==> config.mk <==
export PLATFORM = ihp-sg13g2
export DESIGN_NAME = weight_load_ctrl
export DESIGN_NICKNAME = d
export VERILOG_FILES = /design/src/rtl/weight_load_pkg.sv /design/src/rtl/weight_decrypt.sv /design/src/rtl/weight_load_ctrl.sv
export SDC_FILE = /design/constraint.sdc
export NUM_CORES = 1
export LEC_CHECK = 0
export BUFFER_PORTS_ARGS = -buffer_cell sg13g2_buf_2
export CORE_MARGIN = 25
export CORE_UTILIZATION = 38
export CTS_CLUSTER_DIAMETER = 50
export CTS_CLUSTER_SIZE = 8
export DETAILED_ROUTE_END_ITERATION = 10
export GPL_TIMING_DRIVEN = 0
export PLACE_DENSITY_LB_ADDON = 0.2
export SLEW_MARGIN = 20
export SYNTH_ARGS = -nofsm -noshare
export SYNTH_HDL_FRONTEND = slang
export SYNTH_SLANG_ARGS = --single-unit
==> constraint.sdc <==
create_clock -name clk -period 1.05 [get_ports clk]
set_clock_uncertainty 0.05 [all_clocks]
set_input_delay 0.105 -clock clk [delete_from_list [all_inputs] [get_ports clk]]
set_output_delay 0.105 -clock clk [all_outputs]
set_load 0.01 [all_outputs]
==> src/rtl/weight_load_pkg.sv <==
// Shared model-select codes, load sequencer state type and start validation
// for the weight ROM/RAM load controller.
package weight_load_pkg;

   localparam logic [1:0] MODEL_NONE = 2'b00;
   localparam logic [1:0] MODEL_A    = 2'b01;
   localparam logic [1:0] MODEL_B    = 2'b10;

   typedef enum logic [1:0] {
      IDLE,
      STREAM,
      DRAIN,
      DONE
   } load_state_e;

   function automatic logic model_sel_ok(input logic [1:0] sel);
      return (sel == MODEL_A) || (sel == MODEL_B);
   endfunction

endpackage

==> src/rtl/weight_decrypt.sv <==
// Combinational weight decryption: plain = data XOR rotl(key, addr mod N).
module weight_decrypt #(
   parameter int N  = 8,
   parameter int AW = 4
) (
   input  logic [N-1:0]  key,
   input  logic [AW-1:0] addr,
   input  logic [N-1:0]  data,
   output logic [N-1:0]  plain
);

   logic [31:0]  amt;
   logic [N-1:0] key_rot;

   // amt < N, so the right shift by N-amt is at most N and yields 0 when amt = 0
   always_comb begin
      amt     = 32'(addr) % 32'(N);
      key_rot = (key << amt) | (key >> (32'(N) - amt));
      plain   = data ^ key_rot;
   end

endmodule

==> src/rtl/weight_load_ctrl.sv <==
// Weight load sequencer: streams a model ROM through decryption into the weight
// RAM and arbitrates the RAM port with datapath reads. Optional checksum
// verification is enabled with WEIGHT_LOAD_CTRL_CHECKSUM_EN.
module weight_load_ctrl
   import weight_load_pkg::*;
#(
   parameter  int N     = 8,
   parameter  int DEPTH = 16,
   localparam int AW    = $clog2(DEPTH)
) (
   input  logic          clk,
   input  logic          rst,
   input  logic          start,
   input  logic [1:0]    model_sel,
   input  logic [N-1:0]  key,
   input  logic          abort,
   output logic [1:0]    active_model,
   output logic [AW-1:0] rom_addr,
   input  logic [N-1:0]  rom_data,
   output logic [AW-1:0] ram_addr,
   output logic [N-1:0]  ram_din,
   output logic          ram_write_en,
   input  logic [N-1:0]  ram_dout,
   input  logic          rd_req,
   input  logic [AW-1:0] rd_addr,
   output logic          rd_gnt,
   output logic          rd_valid,
   output logic [N-1:0]  rd_data,
   output logic          busy,
   output logic          done,
   output logic          err,
   output logic          weights_valid
`ifdef WEIGHT_LOAD_CTRL_CHECKSUM_EN
   ,
   input  logic [N-1:0]  expected_sum,
   output logic [N-1:0]  checksum
`endif
);

   load_state_e   state_q, state_d;
   logic [AW-1:0] rom_addr_q;
   logic [AW-1:0] wr_addr_q;
   logic          wr_pend_q;
   logic [1:0]    model_q;
   logic [N-1:0]  key_q;
   logic          err_q;
   logic          wv_q;
   logic          rd_valid_q;

   logic          in_idle;
   logic          start_ok;
   logic          start_bad;
   logic          last_issue;
   logic          issue;
   logic          aborting;
   logic          sum_ok;

   assign in_idle    = (state_q == IDLE);
   assign start_ok   = start && in_idle && model_sel_ok(model_sel);
   assign start_bad  = start && in_idle && !model_sel_ok(model_sel);
   assign last_issue = (rom_addr_q == AW'(DEPTH - 1));
   assign aborting   = abort && ((state_q == STREAM) || (state_q == DRAIN));
   // Address 0 is issued in the accepting IDLE cycle, the rest during STREAM
   assign issue      = start_ok || ((state_q == STREAM) && !abort);

   always_ff @(posedge clk or negedge rst) begin
      if (!rst) state_q <= IDLE;
      else      state_q <= state_d;
   end

   always_comb begin
      state_d = state_q;
      unique case (state_q)
         IDLE:    if (start_ok) state_d = STREAM;
         STREAM: begin
            if (abort)           state_d = IDLE;
            else if (last_issue) state_d = DRAIN;
         end
         DRAIN:   state_d = abort ? IDLE : DONE;
         DONE:    state_d = IDLE;
         default: state_d = IDLE;
      endcase
   end

   always_ff @(posedge clk or negedge rst) begin
      if (!rst) begin
         rom_addr_q <= '0;
         wr_addr_q  <= '0;
         wr_pend_q  <= 1'b0;
         model_q    <= MODEL_NONE;
         key_q      <= '0;
         err_q      <= 1'b0;
         wv_q       <= 1'b0;
         rd_valid_q <= 1'b0;
      end else begin
         err_q      <= start_bad;
         rd_valid_q <= rd_gnt;
         if (start_ok) begin
            model_q <= model_sel;
            key_q   <= key;
            wv_q    <= 1'b0;
         end
         if (issue) begin
            wr_addr_q  <= rom_addr_q;
            rom_addr_q <= rom_addr_q + 1'b1;
            wr_pend_q  <= 1'b1;
         end else begin
            wr_pend_q <= 1'b0;
            if (aborting) rom_addr_q <= '0;
         end
         if ((state_q == DONE) && sum_ok) wv_q <= 1'b1;
      end
   end

`ifdef WEIGHT_LOAD_CTRL_CHECKSUM_EN
   logic [N-1:0] exp_sum_q;

   always_ff @(posedge clk or negedge rst) begin
      if (!rst) begin
         checksum  <= '0;
         exp_sum_q <= '0;
      end else if (start_ok) begin
         checksum  <= '0;
         exp_sum_q <= expected_sum;
      end else if (ram_write_en) begin
         checksum <= checksum + ram_din;
      end
   end

   assign sum_ok = (checksum == exp_sum_q);
`else
   assign sum_ok = 1'b1;
`endif

   weight_decrypt #(
      .N  (N),
      .AW (AW)
   ) u_decrypt (
      .key   (key_q),
      .addr  (wr_addr_q),
      .data  (rom_data),
      .plain (ram_din)
   );

   assign active_model  = model_q;
   assign rom_addr      = rom_addr_q;
   assign ram_write_en  = wr_pend_q && !abort;
   assign rd_gnt        = rd_req && in_idle && !start;
   assign ram_addr      = wr_pend_q ? wr_addr_q : (rd_gnt ? rd_addr : '0);
   assign rd_valid      = rd_valid_q;
   assign rd_data       = ram_dout;
   assign busy          = !in_idle;
   assign done          = (state_q == DONE);
   assign err           = err_q || ((state_q == DONE) && !sum_ok);
   assign weights_valid = wv_q || ((state_q == DONE) && sum_ok);

endmodule
-- Word-level counts from Yosys, hierarchy flattened
Cells that the tools add are included.
Widths: inputs -> output; s select.
- flip-flop bits (word level): 24
- logic and storage cells: 55
- add/subtract/negate cells: 2
- equal/unequal tests: 8
- shift operators: 2
- multiplexer cells: 12
- bitwise operators: 2
- reduce and logical (&&, ||, !) cells: 20
- operators by type and width (cell ; number):
    $shr 8x32->8 ; 1
    $mux 4 ; 4
    $logic_and 1x1->1 ; 8
    $mux 2 ; 4
    $or 8x8->8 ; 1
    $pmux 2 s4 ; 1
    $shl 8x3->8 ; 1
    $xor 8x8->8 ; 1
    $eq 2x2->1 const B ; 3
    $sub 4x3->5 const A ; 1
    $add 4x1->4 const B ; 1
    $eq 2x1->1 const B ; 2
    $eq 4x4->1 const B ; 1
    $logic_not 1->1 ; 4
    $logic_or 1x1->1 ; 4
    $reduce_bool 2->1 ; 2
    $mux 1 ; 3
    $ne 3x3->1 const B ; 1
    $logic_not 2->1 ; 1
    $ne 2x1->1 const B ; 1
    $reduce_and 2->1 ; 1

-- Longest topological paths before layout
- depth after elaboration: 5
- depth in mapped cells: 7
- gate-level depth less buffers: 5

-- Hierarchy
From an unflattened synthesis, not the netlist that was laid out.
- cell total of the unflattened synthesis: 175
- area, all modules: 3018.8 um^2
- modules (own cells, without submodules) (module ; times used ; cells an instance ; area each (um^2) ; sequential area each (um^2)):
    weight_load_ctrl ; 1 ; 106 ; 2021.0 ; 1175.7
    weight_decrypt ; 1 ; 69 ; 997.8 ; 0.0

-- Worst setup path after synthesis
No wires, ideal clock.
- kind: flip-flop to output port
- from: register state_q[1]
- to: output port ram_addr[2]
- data arrival time: 0.862 ns
- data required time: 0.895 ns
- slack: 0.033 ns
- stages on the path, launching flop included: 6
- path buffers: 1
- path through: dfrbpq_1 > buf_4 > nor4_1 > nor2b_1 > a22oi_1 > inv_1
- word-level cells in the longest chain between the ends: 5
- ends and longest elaborated chain (item ; line ; source):
    start, declared ; weight_load_ctrl.sv:40 ; load_state_e state_q, state_d;
    start signal, assigned ; weight_load_ctrl.sv:68 ; else state_q <= state_d;
    $logic_not 2->1 ; weight_load_ctrl.sv:58 ; assign in_idle = (state_q == IDLE);
    $logic_and 1x1->1 (2 in a row) ; weight_load_ctrl.sv:148 ; assign rd_gnt = rd_req && in_idle && !start;
    net rd_gnt ; weight_load_ctrl.sv:26 ; output logic rd_gnt,
    $mux 4 (2 in a row) ; weight_load_ctrl.sv:149 ; assign ram_addr = wr_pend_q ? wr_addr_q : (rd_gnt ? rd_addr : '0);
    end, declared ; weight_load_ctrl.sv:20 ; output logic [AW-1:0] ram_addr,
The timed path passes the listed nets, and every way through them passes these cells.

-- Final worst setup path
- from: register wr_addr_q[1]
- to: output port ram_din[7]
- word-level cells in the longest chain between the ends: 4
- elaborated cells between the ends (all ways): 5
- those cells by class: add/sub: 1; shift: 2; bitwise: 2
- ends and longest elaborated chain (item ; line ; source):
    start, declared ; weight_load_ctrl.sv:42 ; logic [AW-1:0] wr_addr_q;
    start signal, assigned ; weight_load_ctrl.sv:104 ; wr_addr_q <= rom_addr_q;
    $sub 4x3->5 ; weight_decrypt.sv:18 ; key_rot = (key << amt) | (key >> (32'(N) - amt));
    $shr 8x32->8 ; weight_decrypt.sv:18 ;
    $or 8x8->8 * ; weight_decrypt.sv:18 ;
    $xor 8x8->8 * ; weight_decrypt.sv:19 ; plain = data ^ key_rot;
    end, declared ; weight_load_ctrl.sv:21 ; output logic [N-1:0] ram_din,
Mark *: on every way between the ends. The rest lies on a longest branch, timed or not.

==> results.md <==
* Required time worst endpoint at 0.89 ns
* Layout Area Growth over Synthesis at 38.76%
* Wire length of the first global-routing pass at 10.25 mm
* Number of tapcells at 0
* Leakage power figure at 229.8 nW
* Clock network latency to the later pin of the worst-skew pair at 0.20 ns
* Uppermost metal layer occupied by signal nets: Metal4
* Cell breakdown of the critical path: buf_8 -> buf_16 -> mux2_1 -> buf_1 -> mux2_1 -> mux2_1 -> xor2_1 -> buf_2
* Bufs on Longest Clock Path at 2
* Post-synth design cell area at 2841 um2
* Antenna viol nets, final at 0
* Core ar. at 7145 um2
* Syn_area_per_cell at 16.62 um2
* Starting density of the core at 39.77%
* H-tree levels at 2
* Number of max-capacitance violations reported at 0
* Number of port buffers at 59
* Critical path class: flop to output pin
* Number of flip-flops and latches in the synthesized netlist at 24
* Clock slew at reported path FFs at 0.04 ns
* Cts bufs inserted at 5
* RSZ-0062 raised after global routing: true
* Share of layout cells above drive strength 1 at 39.54%
* Die width at 136.5 um
* Max-fanout violation count at 0
* Fmax at 0.7219 GHz
* CTS Root Buffer Type: sg13g2_buf_4
* Net count of the mapped netlist at 206
* TritonCTS clock tree: built
* Gate count of the mapped netlist at 171
* Overall power of the completed layout at 0.004342 W
* Final min period at 1.385 ns
* Routed length on Metal2 at 3.684 mm
* Crit path max fanout at 5
* Delay of the slowest cell on the worst path at 0.20 ns
* Slew of the pin with the lowest slew margin at 0.2528 ns
* Max-slew violation count at 0
* Height of the die at 136.5 um
* Final cell area excluding filler cells at 3943 um2
* Failing checks: negative setup slack
* Total routed wirelength at 6.767 mm
* Area after detailed placement at 3464 um2
* Setup Viol. Count Final at 16
* Vias in the first global route at 1523
* Vias per cell at 5.407
* Number of standard-cell rows in the floorplan at 22
* Filler cells at 413
* Total count of hold-check failures in the final report at 0
* WL per Instance at 25.73 um
* Drt first pass iters at 4
* Total half-perimeter wirelength after legalization and detailed placement at 5.370 mm
* Run status: complete, but fails checks
* Max_slew headroom at 89.92%
* DIE AREA at 18620 um2
* Slowest cell on crit path: sg13g2_dfrbpq_2
* Register area share after synthesis at 41.38%
* Worst Hold Margin at 0.02664 ns
* Dpl ws at -0.3889 ns
* Detailed Route Iter0 Violations at 54
* Nature of the critical path endpoint: output pin
* Dominant cells by area after synthesis: sg13g2_dfrbpq_1 (41%), sg13g2_mux2_1 (15%), sg13g2_o21ai_1 (4.8%), sg13g2_xor2_1 (4.6%), sg13g2_nor2b_1 (3.5%)
* Most frequent cell on the critical path: sg13g2_mux2_1
* DR vias at 1422
* Setup slack of the critical path after layout at -0.3352 ns
* Residual DRC at 0
* Post-synth top area share at 41.38%
* Data arrival time of the critical path at 1.23 ns
* Dominant cell type by area after synthesis: sg13g2_dfrbpq_1
* Total grt overflow at 0
* Highest ir drop seen on vdd at 5565 uV
* Synth Flop Type: sg13g2_dfrbpq_1
* Number of antenna violations at the first check in global routing at 0
* N_diodes at 0
* Type of the tightest min-delay check: input port to flop
* Most common cell after layout, fill and taps aside: sg13g2_buf_2
* Top-level I/O count at 68
* Commonest cells after routing, fill and taps aside: sg13g2_buf_2 (63), sg13g2_mux2_1 (24), sg13g2_buf_1 (24), sg13g2_dfrbpq_1 (21), sg13g2_o21ai_1 (15)
* Global Route Usage Sum at 5.066%
* Fin nets at 300
* Number of sinks driven by the clock tree at 24
* Final worst-path cycle share at 131.9%
* Power Dens Cells at 1101 nW/um2
* Ys Warns at 1
* Placer Congestion at 0.5193
* Metal3 wire len at 3.064 mm
* Yosys cell types at 29
* Metal4 WL post-DR at 18 um
* Pin count of the biggest net entering global routing at 9
* CP Launch Type: flop
-- critical path, delay by kind of cell (launching register included) --
family / cells / cell delay, ns
xor+xnor: 1 / 0.10
buf+inv: 4 / 0.32
mux: 3 / 0.42
flops: 1 / 0.20
-- state kept, by name, summed over array words and instances, names as in the netlist --
| signal | count |
|---|---|
| active_model | 2 |
| wr_addr_q | 4 |
| key_q | 8 |
| rd_valid | 1 |
| err_q | 1 |
| wr_pend_q | 1 |
| wv_q | 1 |
| state_q | 2 |
| rom_addr | 4 |
-- report_power, final --
group	internal, W	switching, W	total [W]
Sequential	0.00151	0.000136	0.00164
Clock	0.000176	0.000192	0.000367
Combinational	0.00140	0.000936	0.00233
Total	0.00308	0.00126	0.00434
-- synthesized netlist by cell type (2+ instances only) --
| cell type | n |
|---|---|
| sg13g2_or2_1 | 2 |
| sg13g2_buf_4 | 2 |
| sg13g2_nand2b_1 | 3 |
| sg13g2_buf_1 | 9 |
| sg13g2_nand2_1 | 9 |
| sg13g2_buf_2 | 3 |
| sg13g2_mux2_1 | 24 |
| sg13g2_nor2_1 | 10 |
| sg13g2_a21oi_1 | 9 |
| sg13g2_and2_1 | 2 |
| sg13g2_mux2_2 | 4 |
| sg13g2_o21ai_1 | 15 |
| sg13g2_nor2b_1 | 11 |
| sg13g2_nor3_1 | 2 |
| sg13g2_a22oi_1 | 7 |
| sg13g2_buf_8 | 2 |
| sg13g2_a221oi_1 | 2 |
| sg13g2_inv_1 | 12 |
| sg13g2_a21o_1 | 2 |
| sg13g2_xor2_1 | 9 |
| sg13g2_dfrbpq_1 | 24 |
-- cells by family (layout without fill, tap and decap cells) --
group / Yosys count / count (layout) / share of synthesized area, %
AND/OR/NAND/NOR: 45 / 45 / 13.54
flip-flops: 24 / 24 / 41.38
buffers and inverters: 28 / 120 / 8.238
multiplexers: 29 / 29 / 19.48
XOR/XNOR: 10 / 10 / 5.109
AO/OA/AOI/OAI: 35 / 35 / 12.25
-- path summary, 6_finish.rpt --
kind	startpoint	endpoint	slack [ns]	cells past startpoint
min in group asynchronous	rst	wr_addr_q[1]$_DFFE_PN0P_	0.21	2
min reg2reg	rom_addr[2]$_DFFE_PN0P_	wr_addr_q[2]$_DFFE_PN0P_	0.25	2
max in group asynchronous	rst	wr_addr_q[0]$_DFFE_PN0P_	0.42	3
min	model_sel[0]	active_model[1]$_DFFE_PN0P_	0.03	2
max reg2reg	state_q[0]$_DFFE_PN0P_	wr_addr_q[0]$_DFFE_PN0P_	-0.02	7
max	wr_addr_q[1]$_DFFE_PN0P_	ram_din[7]	-0.34	8
-- layer usage --
layer	global-route usage, %	vias to the layer above
Metal1	-	790
Metal2	12.06	630
Metal3	8.582	2
Metal4	0	0
Metal5	0	-
-- metrics by stage --
stage	std cells	TNS [ns]	utilization [%]
finish	263	-2.821	55.18
global route	263	-4.237	55.18
CTS	258	-2.784	53.43
detailed placement	242	-6.971	48.48
global placement	230	-0.8655	47.26
floorplan	171	0	-
-- final cells by class --
class / count / area [um2] / area share [%]
timing repair buffer: 88 / 958.0 / 24.30
buffer: 15 / 183.3 / 4.648
inverter: 12 / 65.32 / 1.657
sequential: 24 / 1181 / 29.96
clock buffer: 5 / 72.58 / 1.841
multi-input combinational: 119 / 1482 / 37.60
-- timing repair --
action | in CTS | in global routing
endpoints found under the setup margin | 31 | 26
resized for setup | 33 | 13
pin swaps | 11 | 11
endpoints found under the hold margin | 1 | 0
hold buffers | 1 | 0
cloned | 0 | 0
setup buffers | 11 | 7
Note: power is estimated with default switching activity, not from simulation.
